The PDK used here is ASAP7 with modified .lib files: the timing, capacitance and power values were changed, while the .lef, .gds and wire RC files are unchanged. All results below are for the modified .lib, and differ from what the original PDK gives.

### config.mk
export PLATFORM = asap7
export DESIGN_NAME = id_ex_stage_flat
export DESIGN_NICKNAME = d
export VERILOG_FILES = /design/src/rtl/pipe_pkg.sv /design/src/rtl/id_ex_stage_if.sv /design/src/rtl/alu_ctrl.sv /design/src/rtl/id_ex_stage.sv /design/src/flat_wrapper.sv
export SDC_FILE = /design/constraint.sdc
export NUM_CORES = 1
export LEC_CHECK = 0
export CAP_MARGIN = 20
export CORE_UTILIZATION = 30
export CORNER = WC
export CTS_CLUSTER_DIAMETER = 25
export DETAILED_ROUTE_END_ITERATION = 8
export DONT_BUFFER_PORTS = 1
export PLACE_DENSITY = 0.52
export SLEW_MARGIN = 20
export SYNTH_ARGS = -nofsm -noshare
export SYNTH_HDL_FRONTEND = slang
export SYNTH_SLANG_ARGS = --single-unit
export WC_NLDM_LIB_FILES = /design/modified/asap7sc7p5t_AO_RVT_SS_nldm_211120.lib /design/modified/asap7sc7p5t_INVBUF_RVT_SS_nldm_220122.lib /design/modified/asap7sc7p5t_OA_RVT_SS_nldm_211120.lib /design/modified/asap7sc7p5t_SIMPLE_RVT_SS_nldm_211120.lib /design/modified/asap7sc7p5t_SEQ_RVT_SS_nldm_220123.lib
### constraint.sdc
# times in ps, capacitances in fF
create_clock -name clk -period 800 [get_ports clk]
set_input_delay 80 -clock clk [delete_from_list [all_inputs] [get_ports clk]]
set_output_delay 80 -clock clk [all_outputs]
set_load 1 [all_outputs]
### src/rtl/pipe_pkg.sv
// Shared ID/EX pipeline definitions: ALUOp and funct codes, ALU select encodings
// and the control bundle that travels from ID into EX.
package pipe_pkg;

    localparam logic [1:0] ALU_OP_ADD   = 2'b00;
    localparam logic [1:0] ALU_OP_SUB   = 2'b01;
    localparam logic [1:0] ALU_OP_RTYPE = 2'b10;
    localparam logic [1:0] ALU_OP_RSVD  = 2'b11;

    localparam logic [5:0] FUNCT_ADD = 6'b100000;
    localparam logic [5:0] FUNCT_SUB = 6'b100010;
    localparam logic [5:0] FUNCT_AND = 6'b100100;
    localparam logic [5:0] FUNCT_OR  = 6'b100101;
    localparam logic [5:0] FUNCT_SLT = 6'b101010;

    localparam logic [1:0] SEL_AND    = 2'b00;
    localparam logic [1:0] SEL_OR     = 2'b01;
    localparam logic [1:0] SEL_ADDSUB = 2'b10;
    localparam logic [1:0] SEL_SLT    = 2'b11;

    typedef struct packed {
        logic       valid;
        logic       regWrite;
        logic       memRead;
        logic       memWrite;
        logic       memToReg;
        logic       aluSrc;
        logic [1:0] aluSel;
        logic       invertB;
        logic       cin;
        logic       illegal;
    } idExCtrl_t;

endpackage

### src/rtl/id_ex_stage_if.sv
// ID/EX stage bus: ID-side operands and control, EX/MEM and MEM/WB forwarding
// sources, and the registered EX-side outputs.
interface id_ex_stage_if #(
    parameter int unsigned WIDTH = 32,
    parameter int unsigned RA    = 5
);
    logic             id_valid;
    logic [WIDTH-1:0] id_rs_data;
    logic [WIDTH-1:0] id_rt_data;
    logic [WIDTH-1:0] id_imm;
    logic [RA-1:0]    id_rs;
    logic [RA-1:0]    id_rt;
    logic [RA-1:0]    id_rd;
    logic [1:0]       id_alu_op;
    logic [5:0]       id_funct;
    logic             id_alu_src;
    logic             id_reg_dst;
    logic             id_reg_write;
    logic             id_mem_read;
    logic             id_mem_write;
    logic             id_mem_to_reg;
    logic             flush;
    logic             exm_reg_write;
    logic [RA-1:0]    exm_rd;
    logic [WIDTH-1:0] exm_result;
    logic             mwb_reg_write;
    logic [RA-1:0]    mwb_rd;
    logic [WIDTH-1:0] mwb_result;

    logic             load_use_stall;
    logic             ex_valid;
    logic [WIDTH-1:0] ex_data_a;
    logic [WIDTH-1:0] ex_data_b;
    logic [WIDTH-1:0] ex_store_data;
    logic [1:0]       ex_alu_sel;
    logic             ex_invert_b;
    logic             ex_cin;
    logic [RA-1:0]    ex_dest;
    logic             ex_reg_write;
    logic             ex_mem_read;
    logic             ex_mem_write;
    logic             ex_mem_to_reg;
    logic             ex_illegal;

    modport master (
        output id_valid, id_rs_data, id_rt_data, id_imm, id_rs, id_rt, id_rd,
               id_alu_op, id_funct, id_alu_src, id_reg_dst, id_reg_write,
               id_mem_read, id_mem_write, id_mem_to_reg, flush,
               exm_reg_write, exm_rd, exm_result, mwb_reg_write, mwb_rd, mwb_result,
        input  load_use_stall, ex_valid, ex_data_a, ex_data_b, ex_store_data,
               ex_alu_sel, ex_invert_b, ex_cin, ex_dest, ex_reg_write,
               ex_mem_read, ex_mem_write, ex_mem_to_reg, ex_illegal
    );

    modport slave (
        input  id_valid, id_rs_data, id_rt_data, id_imm, id_rs, id_rt, id_rd,
               id_alu_op, id_funct, id_alu_src, id_reg_dst, id_reg_write,
               id_mem_read, id_mem_write, id_mem_to_reg, flush,
               exm_reg_write, exm_rd, exm_result, mwb_reg_write, mwb_rd, mwb_result,
        output load_use_stall, ex_valid, ex_data_a, ex_data_b, ex_store_data,
               ex_alu_sel, ex_invert_b, ex_cin, ex_dest, ex_reg_write,
               ex_mem_read, ex_mem_write, ex_mem_to_reg, ex_illegal
    );
endinterface

### src/rtl/alu_ctrl.sv
// Combinational ALUOp/funct decode into the bit-sliced ALU's select, invert-B
// and carry-in controls, flagging unrecognised R-type functs.
module alu_ctrl
    import pipe_pkg::*;
(
    input  logic [1:0] aluOp,
    input  logic [5:0] funct,
    output logic [1:0] sel,
    output logic       invertB,
    output logic       cin,
    output logic       illegal
);

    always_comb begin
        sel     = SEL_ADDSUB;
        invertB = 1'b0;
        cin     = 1'b0;
        illegal = 1'b0;
        unique case (aluOp)
            ALU_OP_ADD, ALU_OP_RSVD: ;
            ALU_OP_SUB: begin
                invertB = 1'b1;
                cin     = 1'b1;
            end
            ALU_OP_RTYPE: begin
                case (funct)
                    FUNCT_ADD: ;
                    FUNCT_SUB: begin
                        invertB = 1'b1;
                        cin     = 1'b1;
                    end
                    FUNCT_AND: sel = SEL_AND;
                    FUNCT_OR:  sel = SEL_OR;
                    FUNCT_SLT: begin
                        sel     = SEL_SLT;
                        invertB = 1'b1;
                        cin     = 1'b1;
                    end
                    // Unknown funct still executes as an add so EX has defined behaviour.
                    default:   illegal = 1'b1;
                endcase
            end
        endcase
    end

endmodule

### src/rtl/id_ex_stage.sv
// ID/EX pipeline register with load-use bubble insertion, EX/MEM and MEM/WB
// operand forwarding, and registered ALU control decode.
module id_ex_stage
    import pipe_pkg::*;
#(
    parameter int unsigned WIDTH = 32,
    parameter int unsigned RA    = 5
) (
    input logic          clk,
    input logic          rst_n,
    id_ex_stage_if.slave bus
);

    idExCtrl_t        ctrlQ, ctrlD;
    logic [WIDTH-1:0] rsDataQ, rtDataQ, immQ;
    logic [RA-1:0]    rsQ, rtQ, destQ, destD;
    logic [1:0]       aluSel;
    logic             invertB, cin, illegal;
    logic             loadUseStall;
    logic [WIDTH-1:0] fwdA, fwdB;

    alu_ctrl uAluCtrl (
        .aluOp   (bus.id_alu_op),
        .funct   (bus.id_funct),
        .sel     (aluSel),
        .invertB (invertB),
        .cin     (cin),
        .illegal (illegal)
    );

    assign loadUseStall = bus.id_valid && ctrlQ.valid && ctrlQ.memRead && (destQ != '0) &&
                          ((destQ == bus.id_rs) || (destQ == bus.id_rt));
    assign destD = bus.id_reg_dst ? bus.id_rd : bus.id_rt;

    // Flush and stall both load a bubble; operand fields are captured regardless.
    always_comb begin
        ctrlD = '0;
        if (!(bus.flush || loadUseStall)) begin
            ctrlD.valid    = bus.id_valid;
            ctrlD.regWrite = bus.id_reg_write;
            ctrlD.memRead  = bus.id_mem_read;
            ctrlD.memWrite = bus.id_mem_write;
            ctrlD.memToReg = bus.id_mem_to_reg;
            ctrlD.aluSrc   = bus.id_alu_src;
            ctrlD.aluSel   = aluSel;
            ctrlD.invertB  = invertB;
            ctrlD.cin      = cin;
            ctrlD.illegal  = illegal;
        end
    end

    always_ff @(posedge clk or negedge rst_n) begin
        if (!rst_n) begin
            ctrlQ   <= '0;
            rsDataQ <= '0;
            rtDataQ <= '0;
            immQ    <= '0;
            rsQ     <= '0;
            rtQ     <= '0;
            destQ   <= '0;
        end else begin
            ctrlQ   <= ctrlD;
            rsDataQ <= bus.id_rs_data;
            rtDataQ <= bus.id_rt_data;
            immQ    <= bus.id_imm;
            rsQ     <= bus.id_rs;
            rtQ     <= bus.id_rt;
            destQ   <= destD;
        end
    end

    // EX/MEM is the younger producer, so it wins over MEM/WB; $0 is never forwarded.
    always_comb begin
        fwdA = rsDataQ;
        if (bus.exm_reg_write && (bus.exm_rd != '0) && (bus.exm_rd == rsQ)) begin
            fwdA = bus.exm_result;
        end else if (bus.mwb_reg_write && (bus.mwb_rd != '0) && (bus.mwb_rd == rsQ)) begin
            fwdA = bus.mwb_result;
        end
        fwdB = rtDataQ;
        if (bus.exm_reg_write && (bus.exm_rd != '0) && (bus.exm_rd == rtQ)) begin
            fwdB = bus.exm_result;
        end else if (bus.mwb_reg_write && (bus.mwb_rd != '0) && (bus.mwb_rd == rtQ)) begin
            fwdB = bus.mwb_result;
        end
    end

    assign bus.load_use_stall = loadUseStall;
    assign bus.ex_valid       = ctrlQ.valid;
    assign bus.ex_data_a      = fwdA;
    assign bus.ex_store_data  = fwdB;
    assign bus.ex_data_b      = ctrlQ.aluSrc ? immQ : fwdB;
    assign bus.ex_alu_sel     = ctrlQ.aluSel;
    assign bus.ex_invert_b    = ctrlQ.invertB;
    assign bus.ex_cin         = ctrlQ.cin;
    assign bus.ex_dest        = destQ;
    assign bus.ex_reg_write   = ctrlQ.regWrite;
    assign bus.ex_mem_read    = ctrlQ.memRead;
    assign bus.ex_mem_write   = ctrlQ.memWrite;
    assign bus.ex_mem_to_reg  = ctrlQ.memToReg;
    assign bus.ex_illegal     = ctrlQ.illegal;

endmodule

### src/flat_wrapper.sv
// flat-port wrapper written by rule: the top's interface ports become plain ports
module id_ex_stage_flat import pipe_pkg::*;
#(
    parameter int unsigned WIDTH = 32,
    parameter int unsigned RA    = 5
)
  (clk, rst_n, bus_id_valid, bus_id_rs_data, bus_id_rt_data, bus_id_imm, bus_id_rs, bus_id_rt, bus_id_rd, bus_id_alu_op, bus_id_funct, bus_id_alu_src, bus_id_reg_dst, bus_id_reg_write, bus_id_mem_read, bus_id_mem_write, bus_id_mem_to_reg, bus_flush, bus_exm_reg_write, bus_exm_rd, bus_exm_result, bus_mwb_reg_write, bus_mwb_rd, bus_mwb_result, bus_load_use_stall, bus_ex_valid, bus_ex_data_a, bus_ex_data_b, bus_ex_store_data, bus_ex_alu_sel, bus_ex_invert_b, bus_ex_cin, bus_ex_dest, bus_ex_reg_write, bus_ex_mem_read, bus_ex_mem_write, bus_ex_mem_to_reg, bus_ex_illegal);
  id_ex_stage_if #(.WIDTH(WIDTH), .RA(RA)) bus_i ();
  input logic clk;
  input logic rst_n;
  input wire logic [$bits(bus_i.id_valid)-1:0] bus_id_valid;
  input wire logic [$bits(bus_i.id_rs_data)-1:0] bus_id_rs_data;
  input wire logic [$bits(bus_i.id_rt_data)-1:0] bus_id_rt_data;
  input wire logic [$bits(bus_i.id_imm)-1:0] bus_id_imm;
  input wire logic [$bits(bus_i.id_rs)-1:0] bus_id_rs;
  input wire logic [$bits(bus_i.id_rt)-1:0] bus_id_rt;
  input wire logic [$bits(bus_i.id_rd)-1:0] bus_id_rd;
  input wire logic [$bits(bus_i.id_alu_op)-1:0] bus_id_alu_op;
  input wire logic [$bits(bus_i.id_funct)-1:0] bus_id_funct;
  input wire logic [$bits(bus_i.id_alu_src)-1:0] bus_id_alu_src;
  input wire logic [$bits(bus_i.id_reg_dst)-1:0] bus_id_reg_dst;
  input wire logic [$bits(bus_i.id_reg_write)-1:0] bus_id_reg_write;
  input wire logic [$bits(bus_i.id_mem_read)-1:0] bus_id_mem_read;
  input wire logic [$bits(bus_i.id_mem_write)-1:0] bus_id_mem_write;
  input wire logic [$bits(bus_i.id_mem_to_reg)-1:0] bus_id_mem_to_reg;
  input wire logic [$bits(bus_i.flush)-1:0] bus_flush;
  input wire logic [$bits(bus_i.exm_reg_write)-1:0] bus_exm_reg_write;
  input wire logic [$bits(bus_i.exm_rd)-1:0] bus_exm_rd;
  input wire logic [$bits(bus_i.exm_result)-1:0] bus_exm_result;
  input wire logic [$bits(bus_i.mwb_reg_write)-1:0] bus_mwb_reg_write;
  input wire logic [$bits(bus_i.mwb_rd)-1:0] bus_mwb_rd;
  input wire logic [$bits(bus_i.mwb_result)-1:0] bus_mwb_result;
  output wire logic [$bits(bus_i.load_use_stall)-1:0] bus_load_use_stall;
  output wire logic [$bits(bus_i.ex_valid)-1:0] bus_ex_valid;
  output wire logic [$bits(bus_i.ex_data_a)-1:0] bus_ex_data_a;
  output wire logic [$bits(bus_i.ex_data_b)-1:0] bus_ex_data_b;
  output wire logic [$bits(bus_i.ex_store_data)-1:0] bus_ex_store_data;
  output wire logic [$bits(bus_i.ex_alu_sel)-1:0] bus_ex_alu_sel;
  output wire logic [$bits(bus_i.ex_invert_b)-1:0] bus_ex_invert_b;
  output wire logic [$bits(bus_i.ex_cin)-1:0] bus_ex_cin;
  output wire logic [$bits(bus_i.ex_dest)-1:0] bus_ex_dest;
  output wire logic [$bits(bus_i.ex_reg_write)-1:0] bus_ex_reg_write;
  output wire logic [$bits(bus_i.ex_mem_read)-1:0] bus_ex_mem_read;
  output wire logic [$bits(bus_i.ex_mem_write)-1:0] bus_ex_mem_write;
  output wire logic [$bits(bus_i.ex_mem_to_reg)-1:0] bus_ex_mem_to_reg;
  output wire logic [$bits(bus_i.ex_illegal)-1:0] bus_ex_illegal;
  assign bus_i.id_valid = bus_id_valid;
  assign bus_i.id_rs_data = bus_id_rs_data;
  assign bus_i.id_rt_data = bus_id_rt_data;
  assign bus_i.id_imm = bus_id_imm;
  assign bus_i.id_rs = bus_id_rs;
  assign bus_i.id_rt = bus_id_rt;
  assign bus_i.id_rd = bus_id_rd;
  assign bus_i.id_alu_op = bus_id_alu_op;
  assign bus_i.id_funct = bus_id_funct;
  assign bus_i.id_alu_src = bus_id_alu_src;
  assign bus_i.id_reg_dst = bus_id_reg_dst;
  assign bus_i.id_reg_write = bus_id_reg_write;
  assign bus_i.id_mem_read = bus_id_mem_read;
  assign bus_i.id_mem_write = bus_id_mem_write;
  assign bus_i.id_mem_to_reg = bus_id_mem_to_reg;
  assign bus_i.flush = bus_flush;
  assign bus_i.exm_reg_write = bus_exm_reg_write;
  assign bus_i.exm_rd = bus_exm_rd;
  assign bus_i.exm_result = bus_exm_result;
  assign bus_i.mwb_reg_write = bus_mwb_reg_write;
  assign bus_i.mwb_rd = bus_mwb_rd;
  assign bus_i.mwb_result = bus_mwb_result;
  assign bus_load_use_stall = bus_i.load_use_stall;
  assign bus_ex_valid = bus_i.ex_valid;
  assign bus_ex_data_a = bus_i.ex_data_a;
  assign bus_ex_data_b = bus_i.ex_data_b;
  assign bus_ex_store_data = bus_i.ex_store_data;
  assign bus_ex_alu_sel = bus_i.ex_alu_sel;
  assign bus_ex_invert_b = bus_i.ex_invert_b;
  assign bus_ex_cin = bus_i.ex_cin;
  assign bus_ex_dest = bus_i.ex_dest;
  assign bus_ex_reg_write = bus_i.ex_reg_write;
  assign bus_ex_mem_read = bus_i.ex_mem_read;
  assign bus_ex_mem_write = bus_i.ex_mem_write;
  assign bus_ex_mem_to_reg = bus_i.ex_mem_to_reg;
  assign bus_ex_illegal = bus_i.ex_illegal;
  id_ex_stage #(.WIDTH(WIDTH), .RA(RA)) u_core (.clk(clk), .rst_n(rst_n), .bus(bus_i));
endmodule
### asap7_excerpts/config.mk
# Excerpt of asap7/config.mk
# The design's config.mk overrides what is set with ?=.
export DONT_USE_CELLS          = *x1p*_ASAP7* *xp*_ASAP7*
export DONT_USE_CELLS          += SDF* ICG*
export PLACE_DENSITY ?= 0.60
export MIN_ROUTING_LAYER       ?= M2
export MIN_CLK_ROUTING_LAYER   ?= M4
export MAX_ROUTING_LAYER       ?= M7
### asap7_excerpts/tech.lef
# Excerpt of asap7/lef/asap7_tech_1x_201209.lef
LAYER M2
  TYPE ROUTING ;
  DIRECTION HORIZONTAL ;
  WIDTH 0.018 ;
  PITCH 0.045 0.036 ;
END M2
LAYER M3
  TYPE ROUTING ;
  DIRECTION VERTICAL ;
  PITCH 0.036 ;
  WIDTH 0.018 ;
END M3
LAYER M4
  TYPE ROUTING ;
  DIRECTION HORIZONTAL ;
  PITCH 0.048 ;
  WIDTH 0.024 ;
END M4
LAYER M5
  TYPE ROUTING ;
  DIRECTION VERTICAL ;
  PITCH 0.048 ;
  WIDTH 0.024 ;
END M5
LAYER M6
  TYPE ROUTING ;
  DIRECTION HORIZONTAL ;
  PITCH 0.064 ;
  WIDTH 0.032 ;
END M6
LAYER M7
  TYPE ROUTING ;
  DIRECTION VERTICAL ;
  PITCH 0.064 ;
  WIDTH 0.032 ;
  TYPE ROUTING ;
  DIRECTION VERTICAL ;
END M7
# Excerpt of asap7/lef/asap7sc7p5t_28_R_1x_220121a.lef
SITE asap7sc7p5t
  CLASS CORE ;
  SIZE 0.054 BY 0.270 ;
END asap7sc7p5t
### asap7_excerpts/setRC.tcl
# Excerpt of asap7/setRC.tcl
# Resistance in kohm and capacitance in fF, per um of wire. Final timing uses extracted values instead.
set_layer_rc -layer M2 -resistance 4.62311E-02 -capacitance 1.84542E-01
set_layer_rc -layer M3 -resistance 3.63251E-02 -capacitance 1.53955E-01
set_layer_rc -layer M4 -resistance 2.03083E-02 -capacitance 1.89434E-01
set_layer_rc -layer M5 -resistance 1.93005E-02 -capacitance 1.71593E-01
set_layer_rc -layer M6 -resistance 1.18619E-02 -capacitance 1.76146E-01
set_layer_rc -layer M7 -resistance 1.25311E-02 -capacitance 1.47030E-01
set_wire_rc -signal -resistance 3.23151E-02 -capacitance 1.73323E-01
set_wire_rc -clock -resistance 5.13971E-02 -capacitance 1.44549E-01
### asap7_excerpts/modified/cells.lib
/* modified .lib: these are not the original PDK's values */
/* Excerpt of the modified library that the flow read. Cells: for some kinds of gate, the type with
   the most instances after synthesis of run 1. It also covers part of the worst setup path after
   layout of run 1. Some of that path's arcs have their delay table, with only the index points near
   the path's slews and loads. Where several tables fit an arc's edges, the slowest sets its delay;
   tables that set no delay on this path are left out. Further tables are examples, with their first
   few index points only. All files have the units and conditions of the first. Everything else is
   left out. */
/* /design/modified/asap7sc7p5t_AO_RVT_SS_nldm_211120.lib (modified) */
library (asap7sc7p5t_AO_RVT_SS_nldm_211120) {
  delay_model : table_lookup;
  capacitive_load_unit (1,ff);
  leakage_power_unit : "1pW";
  time_unit : "1ps";
  voltage_unit : "1V";
  nom_voltage : 0.63;
  lu_table_template (delay_template_7x7_x1) {
    variable_1 : input_net_transition;
    variable_2 : total_output_net_capacitance;
  }
  power_lut_template (power_template_7x7_x1) {
    variable_1 : input_transition_time;
    variable_2 : total_output_net_capacitance;
  }
  cell (AO21x1_ASAP7_75t_R) {
    area : 0.08748;
    leakage_power () {
      value : 1053.08;
    }
    pin (Y) {
      direction : output;
      function : "(A1 * A2) + (B)";
      timing () {
        related_pin : "A1";
        timing_sense : positive_unate;
        timing_type : combinational;
        cell_rise (delay_template_7x7_x1) {
          index_1 ("5, 10, 20");
          index_2 ("0.72, 1.44, 2.88");
          values ( \
            "15.4542, 18.7427, 24.8015", \
            "16.245, 19.5355, 25.5934", \
            "17.7746, 21.0436, 27.1035" \
          );
        }
      }
      internal_power () {
        related_pin : "B";
        when : "(!A1 * !A2)";
        rise_power (power_template_7x7_x1) {
          index_1 ("5, 10, 20");
          index_2 ("0.72, 1.44");
          values ( \
            "0.0569715, 0.0588404", \
            "0.0553212, 0.0572625", \
            "0.052287, 0.0540046" \
          );
        }
      }
    }
    pin (A1) {
      direction : input;
      capacitance : 0.4682;
    }
    pin (A2) {
      direction : input;
      capacitance : 0.480709;
    }
    pin (B) {
      direction : input;
      capacitance : 0.481518;
    }
  }
}
/* /design/modified/asap7sc7p5t_INVBUF_RVT_SS_nldm_220122.lib (modified) */
library (asap7sc7p5t_INVBUF_RVT_SS_nldm_211120) {
  lu_table_template (delay_template_7x7_x1) {
    variable_1 : input_net_transition;
    variable_2 : total_output_net_capacitance;
  }
  cell (BUFx2_ASAP7_75t_R) {
    area : 0.0729;
    leakage_power () {
      value : 867.514;
    }
    pin (Y) {
      direction : output;
      function : "A";
    }
    pin (A) {
      direction : input;
      capacitance : 0.6078;
    }
  }
  cell (BUFx4f_ASAP7_75t_R) {
    area : 0.11664;
    pin (Y) {
      direction : output;
      function : "A";
      timing () {
        related_pin : "A";
        timing_sense : positive_unate;
        timing_type : combinational;
        cell_fall (delay_template_7x7_x1) {
          index_1 ("40, 80");
          index_2 ("5.76, 11.52, 23.04");
          values ( \
            "23.2174, 27.4336, 35.1525", \
            "29.0366, 33.3949, 41.2686" \
          );
        }
      }
    }
    pin (A) {
      direction : input;
      capacitance : 1.13833;
    }
  }
  cell (INVx1_ASAP7_75t_R) {
    area : 0.04374;
    leakage_power () {
      value : 572.798;
    }
    pin (Y) {
      direction : output;
      function : "!A";
      timing () {
        related_pin : "A";
        timing_sense : negative_unate;
        timing_type : combinational;
        cell_rise (delay_template_7x7_x1) {
          index_1 ("5, 10");
          index_2 ("0.72, 1.44, 2.88");
          values ( \
            "6.45842, 9.50515, 15.5212", \
            "7.60858, 10.6763, 16.6992" \
          );
        }
      }
    }
    pin (A) {
      direction : input;
      capacitance : 0.491951;
    }
  }
}
/* /design/modified/asap7sc7p5t_OA_RVT_SS_nldm_211120.lib (modified) */
library (asap7sc7p5t_OA_RVT_SS_nldm_211120) {
  lu_table_template (delay_template_7x7_x1) {
    variable_1 : input_net_transition;
    variable_2 : total_output_net_capacitance;
  }
  power_lut_template (power_template_7x7_x1) {
    variable_1 : input_transition_time;
    variable_2 : total_output_net_capacitance;
  }
  cell (OA211x2_ASAP7_75t_R) {
    area : 0.11664;
    leakage_power () {
      value : 965.23;
    }
    pin (Y) {
      direction : output;
      function : "(A1 * B * C) + (A2 * B * C)";
      timing () {
        related_pin : "A2";
        timing_sense : positive_unate;
        timing_type : combinational;
        cell_fall (delay_template_7x7_x1) {
          index_1 ("10, 20, 40, 80");
          index_2 ("1.44, 2.88");
          values ( \
            "37.5049, 42.0917", \
            "39.3396, 43.9155", \
            "43.6873, 48.2628", \
            "52.9087, 57.4728" \
          );
        }
      }
      internal_power () {
        related_pin : "C";
        when : "(!A1 * A2 * B)";
        rise_power (power_template_7x7_x1) {
          index_1 ("5, 10");
          index_2 ("1.44, 2.88");
          values ( \
            "0.132668, 0.136144", \
            "0.132044, 0.135531" \
          );
        }
      }
    }
    pin (A1) {
      direction : input;
      capacitance : 0.37559;
    }
    pin (A2) {
      direction : input;
      capacitance : 0.399564;
    }
    pin (B) {
      direction : input;
      capacitance : 0.302902;
    }
    pin (C) {
      direction : input;
      capacitance : 0.311379;
    }
  }
  cell (OA21x2_ASAP7_75t_R) {
    area : 0.10206;
    pin (Y) {
      direction : output;
      function : "(A1 * B) + (A2 * B)";
      timing () {
        related_pin : "A1";
        timing_sense : positive_unate;
        timing_type : combinational;
        cell_fall (delay_template_7x7_x1) {
          index_1 ("10, 20");
          index_2 ("1.44, 2.88");
          values ( \
            "28.1945, 32.1632", \
            "29.9158, 33.8963" \
          );
        }
      }
    }
    pin (A1) {
      direction : input;
      capacitance : 0.425794;
    }
    pin (A2) {
      direction : input;
      capacitance : 0.450627;
    }
    pin (B) {
      direction : input;
      capacitance : 0.441235;
    }
  }
}
/* /design/modified/asap7sc7p5t_SIMPLE_RVT_SS_nldm_211120.lib (modified) */
library (asap7sc7p5t_SIMPLE_RVT_SS_nldm_211120) {
  lu_table_template (delay_template_7x7_x1) {
    variable_1 : input_net_transition;
    variable_2 : total_output_net_capacitance;
  }
  cell (AND2x2_ASAP7_75t_R) {
    area : 0.08748;
    leakage_power () {
      value : 1829.35;
    }
    pin (Y) {
      direction : output;
      function : "(A * B)";
    }
    pin (A) {
      direction : input;
      capacitance : 0.50567;
    }
    pin (B) {
      direction : input;
      capacitance : 0.554138;
    }
  }
  cell (AND5x2_ASAP7_75t_R) {
    area : 0.2916;
    pin (Y) {
      direction : output;
      function : "(A * B * C * D * E)";
      timing () {
        related_pin : "E";
        timing_sense : positive_unate;
        timing_type : combinational;
        cell_rise (delay_template_7x7_x1) {
          index_1 ("5, 10, 20");
          index_2 ("23.04, 46.08, 92.16");
          values ( \
            "81.9218, 127.873, 219.411", \
            "82.8339, 128.776, 220.305", \
            "84.3312, 130.279, 221.817" \
          );
        }
      }
    }
    pin (A) {
      direction : input;
      capacitance : 1.05182;
    }
    pin (B) {
      direction : input;
      capacitance : 1.00017;
    }
    pin (C) {
      direction : input;
      capacitance : 1.03092;
    }
    pin (D) {
      direction : input;
      capacitance : 0.996643;
    }
    pin (E) {
      direction : input;
      capacitance : 0.980919;
    }
  }
  cell (NAND2x1_ASAP7_75t_R) {
    area : 0.08748;
    leakage_power () {
      value : 622.139;
    }
    pin (Y) {
      direction : output;
      function : "(!A) + (!B)";
      timing () {
        related_pin : "B";
        timing_sense : negative_unate;
        timing_type : combinational;
        cell_fall (delay_template_7x7_x1) {
          index_1 ("80, 160, 320");
          index_2 ("5.76, 11.52, 23.04");
          values ( \
            "45.3243, 65.981, 105.975", \
            "60.5115, 87.1016, 127.823", \
            "79.9095, 115.898, 170.842" \
          );
        }
      }
    }
    pin (A) {
      direction : input;
      capacitance : 0.850907;
    }
    pin (B) {
      direction : input;
      capacitance : 0.850488;
    }
  }
  cell (NOR2x1_ASAP7_75t_R) {
    area : 0.08748;
    leakage_power () {
      value : 622.164;
    }
    pin (Y) {
      direction : output;
      function : "(!A * !B)";
      timing () {
        related_pin : "A";
        timing_sense : negative_unate;
        timing_type : combinational;
        cell_rise (delay_template_7x7_x1) {
          index_1 ("5, 10");
          index_2 ("0.72, 1.44, 2.88");
          values ( \
            "8.92461, 11.9007, 17.7878", \
            "9.96915, 12.9673, 18.8787" \
          );
        }
      }
    }
    pin (A) {
      direction : input;
      capacitance : 0.817978;
    }
    pin (B) {
      direction : input;
      capacitance : 0.831419;
    }
  }
  cell (OR5x1_ASAP7_75t_R) {
    area : 0.11664;
    leakage_power () {
      value : 576.153;
    }
    pin (Y) {
      direction : output;
      function : "(A) + (B) + (C) + (D) + (E)";
      timing () {
        related_pin : "A";
        timing_sense : positive_unate;
        timing_type : combinational;
        cell_rise (delay_template_7x7_x1) {
          index_1 ("5, 10");
          index_2 ("0.72, 1.44, 2.88");
          values ( \
            "16.6207, 20.1851, 26.8439", \
            "17.8788, 21.4465, 28.1137" \
          );
        }
      }
    }
    pin (A) {
      direction : input;
      capacitance : 0.449244;
    }
    pin (B) {
      direction : input;
      capacitance : 0.404307;
    }
    pin (C) {
      direction : input;
      capacitance : 0.40287;
    }
    pin (D) {
      direction : input;
      capacitance : 0.404061;
    }
    pin (E) {
      direction : input;
      capacitance : 0.438653;
    }
  }
  cell (TIEHIx1_ASAP7_75t_R) {
    area : 0.04374;
    leakage_power () {
      value : 0.485264;
    }
    pin (H) {
      direction : output;
      function : "1";
    }
  }
  cell (XNOR2x2_ASAP7_75t_R) {
    area : 0.16038;
    leakage_power () {
      value : 1344.78;
    }
    pin (Y) {
      direction : output;
      function : "(A * B) + (!A * !B)";
    }
    pin (A) {
      direction : input;
      capacitance : 1.0285;
    }
    pin (B) {
      direction : input;
      capacitance : 0.979022;
    }
  }
  cell (XOR2x2_ASAP7_75t_R) {
    area : 0.16038;
    pin (Y) {
      direction : output;
      function : "(A * !B) + (!A * B)";
      timing () {
        related_pin : "B";
        timing_sense : negative_unate;
        timing_type : combinational;
        when : "A";
        cell_rise (delay_template_7x7_x1) {
          index_1 ("40, 80");
          index_2 ("1.44, 2.88, 5.76");
          values ( \
            "41.9533, 46.1299, 53.3518", \
            "48.8866, 53.0527, 60.287" \
          );
        }
      }
    }
    pin (A) {
      direction : input;
      capacitance : 0.965871;
    }
    pin (B) {
      direction : input;
      capacitance : 1.02732;
    }
  }
}
/* /design/modified/asap7sc7p5t_SEQ_RVT_SS_nldm_220123.lib (modified) */
library (asap7sc7p5t_SEQ_RVT_SS_nldm_220123) {
  lu_table_template (delay_template_7x7) {
    variable_1 : input_net_transition;
    variable_2 : total_output_net_capacitance;
  }
  power_lut_template (passive_power_template_7x1) {
    variable_1 : input_transition_time;
  }
  cell (DFFASRHQNx1_ASAP7_75t_R) {
    area : 0.37908;
    leakage_power () {
      value : 1801.98;
    }
    pin (QN) {
      direction : output;
      function : "IQN";
      timing () {
        related_pin : "CLK";
        timing_sense : non_unate;
        timing_type : rising_edge;
        cell_fall (delay_template_7x7) {
          index_1 ("10, 20, 40");
          index_2 ("1.44, 2.88");
          values ( \
            "61.3396, 70.8525", \
            "63.8039, 73.3201", \
            "68.4298, 77.9525" \
          );
        }
      }
    }
    pin (CLK) {
      direction : input;
      capacitance : 0.386244;
      internal_power () {
        when : "(!D * !RESETN * !SETN * !QN)";
        rise_power (passive_power_template_7x1) {
          index_1 ("5, 10");
          values ( \
            "0.263212, 0.261263" \
          );
        }
      }
    }
    pin (D) {
      direction : input;
      capacitance : 0.469752;
    }
    pin (RESETN) {
      direction : input;
      capacitance : 0.626582;
    }
    pin (SETN) {
      direction : input;
      capacitance : 0.913505;
    }
    ff (IQN,IQNN) {
      clear : "!SETN";
      clocked_on : "CLK";
      next_state : "!D";
      preset : "!RESETN";
    }
  }
}
The following results are with the modified .lib, not the original.
=== Cells and area after synthesis of run 1, for the excerpt's cell types ===
{| class="wikitable"
|+ Instances and area
! cell !! count !! total area (µm²)
|-
| AO21x1 || 135 || 11.810
|-
| DFFASRHQNx1 || 121 || 45.869
|-
| INVx1 || 88 || 3.849
|-
| OA211x2 || 63 || 7.348
|-
| BUFx2 || 39 || 2.843
|-
| NAND2x1 || 38 || 3.324
|-
| OA21x2 || 33 || 3.368
|-
| AND2x2 || 13 || 1.137
|-
| XNOR2x2 || 12 || 1.925
|-
| XOR2x2 || 8 || 1.283
|-
| OR5x1 || 6 || 0.700
|-
| NOR2x1 || 4 || 0.350
|-
| AND5x2 || 2 || 0.583
|-
| TIEHIx1 || 1 || 0.044
|-
| types not in the excerpt (15) || 60 || 6.998
|-
| all cells || 623 || 91.431
|}

=== Worst setup path after layout of run 1, arc by arc ===
Extracted parasitics: loads include the wires, and delays are computed at the effective capacitance, not at the whole load.

* Kind: reg-to-output
* Clock arrival at the launching flip-flop: 66.3 ps

{| class="wikitable"
|+ Arc by arc
! cell !! arc !! edge in and out !! input wire delay (ps) !! input transition (ps) !! fanout !! load capacitance (fF) !! cell delay (ps) !! output arrival (ps)
|-
| DFFASRHQNx1 || CLK -> QN || rise -> fall || 0.0 || 12.1 || 2 || 2.86 || 71.1 || 137.4
|-
| XOR2x2 || B -> Y || fall -> rise || 0.2 || 40.3 || 1 || 1.03 || 40.8 || 178.5
|-
| AND5x2 || E -> Y || rise -> rise || 0.1 || 12.0 || 33 || 24.10 || 77.8 || 256.4
|-
| NAND2x1 || B -> Y || rise -> fall || 17.4 || 133.0 || 8 || 7.04 || 60.4 || 334.2
|-
| BUFx4f || A -> Y || fall -> fall || 0.4 || 77.6 || 15 || 8.85 || 29.7 || 364.3
|-
| OA211x2 || A2 -> Y || fall -> fall || 3.5 || 21.5 || 2 || 1.62 || 40.2 || 408.0
|-
| OA21x2 || A1 -> Y || fall -> fall || 0.2 || 18.9 || 1 || 1.22 || 29.1 || 437.3
|}

* Data arrival time: 437.4 ps
* Data required time: 720.0 ps
* Slack: 282.6 ps

The following results are with the modified .lib, not the original.
==> impl_metrics.ini, run 1 <==
[status]
status = finished, final reports clean

[timing]
fmax_mhz = 1930
relSlewSlack = 0.479
drv_slew = 0
setup_viol = 0
hold_viol = 0
grt_setup_unrepaired = no
worst_slew_pin_slew_ps = 167
period_minus_slack_ps = 517
min_period_over_period = 0.647
clock-skew-final_ps = 5.14
hold_slack_ps = 5.94
fin_tns_setup_ps = 0

[final_layout]
final_cell_area_um2 = 111
diodes = 0
areaGrowthSynthToFinish_pct = 21.7
drive_gt1_frac = 0.371
nets = 1043
multi_input_area_um2 = 38.4
fillCellCount = 1543
largestRegisters = u_core.immQ x32, u_core.rsDataQ x32, u_core.rtDataQ x32
seqCellArea_um2 = 45.9

[worst_hold_path]
hp-class = input port to asynchronous set/reset pin

[detailed_routing]
via_count = 6825
wl_m4_um = 358
wl_per_cell_um = 2.91
antenna_left = 0
wl_m3_um = 1240
wl_um = 2850
vias_per_cell = 6.97
dr.first_iter.drc_count = 221
m2_length_um = 1000
drc_errors = 0
firstDrtPassIters = 4

[cts]
clk_path_buf_depth = 2
cts_buffers = 17
clock-sinks = 121
clk_root_buffer_cell = BUFx4
htreeDepth = 4
cts_tree = done
clk_latency_ps = 67
clkTransAtPathRegs_ps = 12

[logic_synthesis]
syn_inst = 623
ys_top_cells_by_area = DFFASRHQNx1, AO21x1, OA211x2
synth_area_um2 = 91.4
ys_top_cells_by_count = AO21x1, DFFASRHQNx1, INVx1, OA211x2, BUFx2
ys_types = 29
synth_fa_ha_area_frac = 0
ys.flop_type = DFFASRHQNx1
synth_most_common_cell = AO21x1
ys_seq_area_frac = 0.502
yosysWarnings = 1
synth-compound-area-share = 0.287
synth-xor-area-share = 0.0504
ys_seq_elements = 121
synth-simple-area-share = 0.0826
yosysTopAreaCell = DFFASRHQNx1
syn_area_per_cell_um2 = 0.147
synth_top_area_frac = 0.502
async_flop_share = 1.00
synth_comb_area_leader = compound AO/OA/AOI/OAI gates

[global_routing]
grt_max_degree = 101
grt_use_m2 = 0.181
grt_use_m4 = 0.0522
grt-busiest-layer = M2
grtUsageTotal = 0.0907
grt_pass1_wl_um = 4130
overflow = 0
use_m3 = 0.167
grt_pass1_vias = 6678

[worst_setup_path]
cp_data_required_time_ps = 720
cp-start-kind = flip-flop
setup.worst_path.class = flip-flop to primary output
cp.arrival_ps = 437
worst-path-max-fanout = 33
cp-end-kind = primary output

[power]
peakVddDrop_mv = 1.03
p_leak_uw = 0.499
power.density_nw_per_um2 = 2970

[placement]
place_area_um2 = 98.1
place.gp.congestion = 0.597
hpwl_um = 2130
portBuffers = 0

[floorplanning]
rows = 64
die_w_um = 19.5
die_y_um = 19.5
coreArea_um2 = 300
dieArea_um2 = 379
num_io_pins = 317
initial_core_util = 0.304

[run]
maxCapViolCount = 0
==> cell families after synthesis <==
logic type      count (synthesis)
other cells                     1
simple gates                   77
xor+xnor                       28
flops                         121
compound gates                266
buf+inv                       130
==> layout by cell type, fill, tap and decap left out, drive strengths merged <==
cell         n
OA21        33
NOR2         4
AO32         1
BUF        137
AO21       164
DFFASRHQN  121
INV        101
AND4         4
XOR2         8
OA211       63
AND3         2
OR3          1
OR4          1
AND5         4
TIEHI      121
AO22         1
OR2          4
OAI22        1
AOI21        3
OR5          6
NAND2       38
AND2        13
XNOR2       20
==> routing by layer <==
metal  vias to the layer above  share of wire
M1                        2424              -
M2                        3625           0.35
M3                         561           0.44
M4                         215           0.13
M5                           0          0.087
M6                           0              0
M7                           -              0
==> per-stage QoR <==
| stage | util | setup WS (ps) | cells | power [uW] |
|---|---|---|---|---|
| after floorplan | - | 445 | 743 | 189 |
| after global placement | 0.324 | 287 | 831 | 194 |
| after detailed placement | 0.326 | 354 | 837 | 194 |
| after CTS | 0.368 | 283 | 977 | 333 |
| after global routing | 0.370 | 256 | 979 | 342 |
| final | 0.370 | 283 | 979 | 331 |
==> timing repair <==
item                                   CTS  global route
setup buffers                            0             0
resized for setup                        0             0
endpoints found under the hold margin  125             0
hold buffers                           108             0
==> path summary, 6_finish.rpt <==
check / from / to / slack, ps / cells after the start
worst min-delay path: rst_n / u_core.rsDataQ[13]$_DFF_PN0_ / 6 / 0
worst min register to register: u_core.bus.ex_mem_read$_DFF_PN0_ / u_core.bus.ex_reg_write$_DFF_PN0_ / 135 / 4
worst max register to register: u_core.bus.ex_dest[1]$_DFF_PN0_ / u_core.bus.ex_cin$_DFF_PN0_ / 541 / 5
worst max-delay path: u_core.rtQ[0]$_DFF_PN0_ / bus_ex_data_b[14] / 283 / 6
max in group asynchronous: rst_n / u_core.rsDataQ[20]$_DFF_PN0_ / 746 / 1
min in group clk: bus_id_rt[3] / u_core.rtQ[3]$_DFF_PN0_ / 12 / 1
==> where the power goes <==
part           internal (uW)  switching (uW)
clock                   67.3            63.2
combinational           25.1            25.0
sequential               146            3.36
==> critical path, stage by stage (launching register included) <==
cell and delay [ps]:
DFFASRHQNx1 71, XOR2x2 41, AND5x2 78, NAND2x1 60
BUFx4f 30, OA211x2 40, OA21x2 29
==> area by class of cell <==
type,count,share of cell area
tap,128,0.0335
clock inverter,13,0.0104
timing repair buffer,118,0.0844
inverter,88,0.0347
sequential,121,0.412
multi-input combinational,371,0.345
tie,121,0.0476
clock buffer,19,0.0321
Note: power is estimated with default switching activity, not from simulation.
==> run 2: changes to the inputs <==
Clock period 800 ps to 502 ps, I/O delays scaled along.
The following results are with the modified .lib, not the original.
==> run 2 against run 1 <==
Net effect: combinational power rose by 110%; first-iteration DRC count decreased by 14%; critical path type unchanged; non-clock buffer count rose by 237; clock skew down 0.83 ps; highest routed layer unchanged; largest cell class unchanged; critical path depth is 1 lower; sequential share of layout area is 5.3 points lower; clock-buffer cell count is 1 higher; power up 63%.
==> impl_metrics.ini, run 2 (synthesized netlist as in run 1, its figures left out) <==
[worst_setup_path]
cp.arrival_ps = 372
cp_data_required_time_ps = 452
cp-start-kind = flip-flop
cp-end-kind = primary output
setup.worst_path.class = flip-flop to primary output
r2r_end = u_core.ctrlQ[5]$_DFF_PN0_
ff2ff_path_depth = 6
worst-path-max-fanout = 32
ff2ff_setup_slack_ps = 233
rr_startpoint = u_core.bus.ex_dest[1]$_DFF_PN0_

[floorplanning]
coreArea_um2 = 300
rows = 64
initial_core_util = 0.304
die_w_um = 19.5
dieArea_um2 = 379
die_y_um = 19.5
num_io_pins = 317

[placement]
place_area_um2 = 97.9
hpwl_um = 2090
portBuffers = 0
place_ws_ps = 146
place.gp.congestion = 0.597

[timing]
setup_slack_ps = 79.5
grt_setup_unrepaired = no
hold_viol = 0
setup_viol = 0
fin_tns_setup_ps = 0
drv_slew = 0
period_minus_slack_ps = 423
min_period_over_period = 0.842
worst_slew_pin_slew_ps = 211
clock-skew-final_ps = 4.31
relSlewSlack = 0.340
fmax_mhz = 2370
hold_slack_ps = 2.37

[final_layout]
nets = 1280
drive_gt1_frac = 0.504
mostFrequentLayoutCell = BUFx2
seqCellArea_um2 = 45.9
diodes = 0
largestRegisters = u_core.immQ x32, u_core.rsDataQ x32, u_core.rtDataQ x32
areaGrowthSynthToFinish_pct = 39.5
multi_input_area_um2 = 38.4
final_cell_area_um2 = 128
fillCellCount = 1542
layout_common_cells = BUFx2, AO21x1, DFFASRHQNx1, TIEHIx1, INVx1

[global_routing]
grt_pass1_wl_um = 4190
grt_pass1_vias = 6988
grtUsageTotal = 0.0918
overflow = 0
grt_use_m2 = 0.183
grt_max_degree = 122
grt-busiest-layer = M2
grt_use_m4 = 0.0532
use_m3 = 0.171

[cts]
clk_latency_ps = 66
clk_root_buffer_cell = BUFx4
clock-sinks = 121
cts_setup_buffers = 0
htreeDepth = 4
cts_buffers = 17
cts_tree = done
clk_path_buf_depth = 2
clkTransAtPathRegs_ps = 11

[worst_hold_path]
hp-class = input port to asynchronous set/reset pin

[detailed_routing]
dr.first_iter.drc_count = 191
firstDrtPassIters = 3
wl_per_cell_um = 2.47
drc_errors = 0
vias_per_cell = 6.58
via_count = 7985
antenna_left = 0
wl_um = 3000

[power]
power.density_nw_per_um2 = 4220
total_power_uw = 539
peakVddDrop_mv = 1.58
p_leak_uw = 0.585

[run]
maxCapViolCount = 0

[status]
status = finished, final reports clean
run 2: cell count changes in the layout (fill, tap and decap cells not counted):
cell     before  now
BUFx5         0    1
INVx3         3    4
BUFx12f       1    0
BUFx4f        4    3
BUFx6f        3    0
INVx1        87   91
INVx4         6    2
BUFx2       110  352
BUFx16f       1    0
INVx5         4    0
BUFx8         0    1
run 2: cell type report:
| class | count | area share |
|---|---|---|
| Inverter | 88 | 0.0303 |
| Tie cell | 121 | 0.0415 |
| Tap cell | 128 | 0.0293 |
| Clock buffer | 20 | 0.0291 |
| Multi-Input combinational cell | 371 | 0.301 |
| Timing Repair Buffer | 355 | 0.204 |
| Sequential cell | 121 | 0.360 |
| Clock inverter | 10 | 0.00503 |
run 2: worst max path at each step:
stage / to / from / slack, ps
after floorplan: bus_ex_data_b[0] / u_core.rtQ[1]$_DFF_PN0_ / 187
after global placement: bus_ex_data_b[31] / u_core.rtQ[1]$_DFF_PN0_ / 149
after detailed placement: bus_ex_data_b[11] / u_core.rtQ[1]$_DFF_PN0_ / 146
after CTS: bus_ex_data_b[11] / u_core.rtQ[1]$_DFF_PN0_ / 72
after global routing: bus_ex_data_b[11] / u_core.rtQ[1]$_DFF_PN0_ / 61
final: bus_ex_data_b[22] / u_core.rtQ[1]$_DFF_PN0_ / 79
run 2: routing by layer:
layer / wire (um) / share of wire
M7: 0 / 0
M3: 1350 / 0.45
M5: 232 / 0.077
M6: 0 / 0
M2: 1060 / 0.35
M4: 359 / 0.12
run 2: critical path, stage by stage, from the launching register on:
cell         delay (ps)
DFFASRHQNx1          72
XNOR2x1              26
OR5x1                55
OR2x2                59
OA211x2              60
OA21x2               30
run 2: power breakdown:
group	internal (uW)	switching, uW	leakage (uW)	total (uW)
Clock	106	87.0	0.0415	193
Combinational	55.8	50.8	0.409	107
Sequential	233	5.38	0.134	239
run 2: timing repair:
item	in CTS	in global routing
hold buffers	175	171
hold endpoints to repair	242	93
setup endpoints to repair	0	0
run 2: per-stage QoR:
step,cells,util
after global routing,1214,0.424
after global placement,838,0.326
after detailed placement,838,0.326
after CTS,1043,0.383
after floorplan,743,-
final,1214,0.424
==> run 3: changes to the inputs <==
Settings changed: ABC_AREA set to 1.
Clock period 502 ps to 405 ps, I/O delays scaled along.
The following results are with the modified .lib, not the original.
==> run 3 against run 2 <==
Net effect: global-route usage shrank 0.28 points; core utilization grew 1.1 points; first-iteration DRC count shrank 30%; clock-buffer cell count grew 1; critical path type unchanged; largest cell class is now multi-input combinational cells; largest power group unchanged.
==> impl_metrics.ini, run 3 <==
[cts]
clock-sinks = 121
cts_buffers = 17
clkTransAtPathRegs_ps = 11
postCtsHoldBufs = 214
htreeDepth = 4
cts_tree = done
clk_latency_ps = 67
clk_path_buf_depth = 2
cts_setup_buffers = 0
clk_root_buffer_cell = BUFx4

[power]
p_leak_uw = 0.775
total_power_uw = 709
power.density_nw_per_um2 = 4630
peakVddDrop_mv = 2.16

[logic_synthesis]
ys_top_cells_by_area = DFFASRHQNx1, AOI21x1, NOR2x1
syn_area_per_cell_um2 = 0.133
synth_most_common_cell = INVx1
synth_top_area_frac = 0.425
synth_area_um2 = 108
yosysWarnings = 1
syn_inst = 809
ys_types = 28
ys_seq_area_frac = 0.425
yosysTopAreaCell = DFFASRHQNx1
ys.flop_type = DFFASRHQNx1
ys_top_cells_by_count = INVx1, AOI21x1, DFFASRHQNx1, NOR2x1, AND4x1
async_flop_share = 1.00
ys_seq_elements = 121

[detailed_routing]
drc_errors = 0
via_count = 9284
dr.first_iter.drc_count = 133
wl_per_cell_um = 2.27
antenna_left = 0
vias_per_cell = 6.07
wl_m4_um = 408
firstDrtPassIters = 4
wl_um = 3470
wl_m3_um = 1630
m2_length_um = 1190

[floorplanning]
dieArea_um2 = 440
die_y_um = 21.0
die_w_um = 21.0
num_io_pins = 317
rows = 69
coreArea_um2 = 352
initial_core_util = 0.307

[global_routing]
grt_use_m4 = 0.0464
grtUsageTotal = 0.0890
overflow = 0
grt_max_degree = 120
use_m3 = 0.167
grt_pass1_vias = 7998
grt_use_m2 = 0.182
grt_pass1_wl_um = 4670
grt-busiest-layer = M2

[worst_setup_path]
cp-end-kind = primary output
ff2ff_path_depth = 7
worst-path-max-fanout = 19
cp.arrival_ps = 335
cp-start-kind = flip-flop
setup.worst_path.class = flip-flop to primary output
cp_data_required_time_ps = 365

[placement]
portBuffers = 0
place_ws_ps = 96.9
place.gp.congestion = 0.575
hpwl_um = 2420

[timing]
setup_slack_ps = 29.0
period_minus_slack_ps = 376
hold_slack_ps = 6.05
fin_tns_setup_ps = 0
min_period_over_period = 0.928
hold_viol = 0
setup_viol = 0
worst_slew_pin_slew_ps = 202
fmax_mhz = 2660
grt_setup_unrepaired = no
clock-skew-final_ps = 4.63
relSlewSlack = 0.370
drv_slew = 0

[final_layout]
mostFrequentLayoutCell = BUFx2
areaGrowthSynthToFinish_pct = 42.0
diodes = 0
final_core_util = 0.435
nets = 1584
layout_common_cells = BUFx2, INVx1, AOI21x1
drive_gt1_frac = 0.426
largestRegisters = u_core.immQ x32, u_core.rsDataQ x32, u_core.rtDataQ x32

[worst_hold_path]
hp-class = input port to asynchronous set/reset pin

[run]
maxCapViolCount = 0

[status]
status = finished, final reports clean
## run 3: per-layer routing
| layer | up-vias | part of all wire |
|---|---|---|
| M7 | - | 0.0017 |
| M6 | 2 | 0 |
| M5 | 2 | 0.068 |
| M4 | 203 | 0.12 |
| M3 | 682 | 0.47 |
| M2 | 4871 | 0.34 |
| M1 | 3524 | - |
## run 3: where the power goes
part / total [uW] / internal, uW / switching, uW
Combinational: 164 / 71.4 / 92.3
Clock: 250 / 134 / 116
Sequential: 295 / 289 / 5.80
## run 3: critical path, cell delays in order, from the launching register on
cell and delay [ps]:
DFFASRHQNx1 70, XOR2x2 41, AND3x4 38, BUFx2 46, AND4x1 41, AOI21x1 13, AOI21x1 14
## run 3: kinds of logic after synthesis
kind of cell | synth area share
simple gates | 0.235
buf+inv | 0.116
compound gates | 0.178
flops | 0.425
xor+xnor | 0.0457
other cells | 0.000405
## run 3: through the flow
stage | cells | area (um^2)
6_report | 1530 | 153
2_1_floorplan | 929 | 113
3_3_place_gp | 1032 | 115
4_1_cts | 1278 | 135
3_5_place_dp | 1032 | 115
5_1_grt | 1530 | 153
## run 3: layout make-up
type | count | area (um^2)
Timing Repair Buffer | 483 | 35.6
Clock buffer | 21 | 3.72
Inverter | 191 | 8.35
Multi-Input combinational cell | 444 | 49.5
Tap cell | 138 | 4.02
Fill cell | 1735 | 199
Clock inverter | 11 | 0.860
Tie cell | 121 | 5.29
Sequential cell | 121 | 45.9
## run 3: path summary, 6_finish.rpt
path	to	slack [ps]	from
worst max register to register	u_core.bus.ex_reg_write$_DFF_PN0_	100	u_core.bus.ex_dest[2]$_DFF_PN0_
worst max-delay path	bus_ex_data_b[26]	29	u_core.rtQ[2]$_DFF_PN0_
worst min register to register	u_core.bus.ex_cin$_DFF_PN0_	131	u_core.bus.ex_mem_read$_DFF_PN0_
min in group clk	u_core.bus.ex_illegal$_DFF_PN0_	7	bus_id_funct[3]
max in group asynchronous	u_core.immQ[15]$_DFF_PN0_	328	rst_n
worst min-delay path	u_core.immQ[7]$_DFF_PN0_	6	rst_n
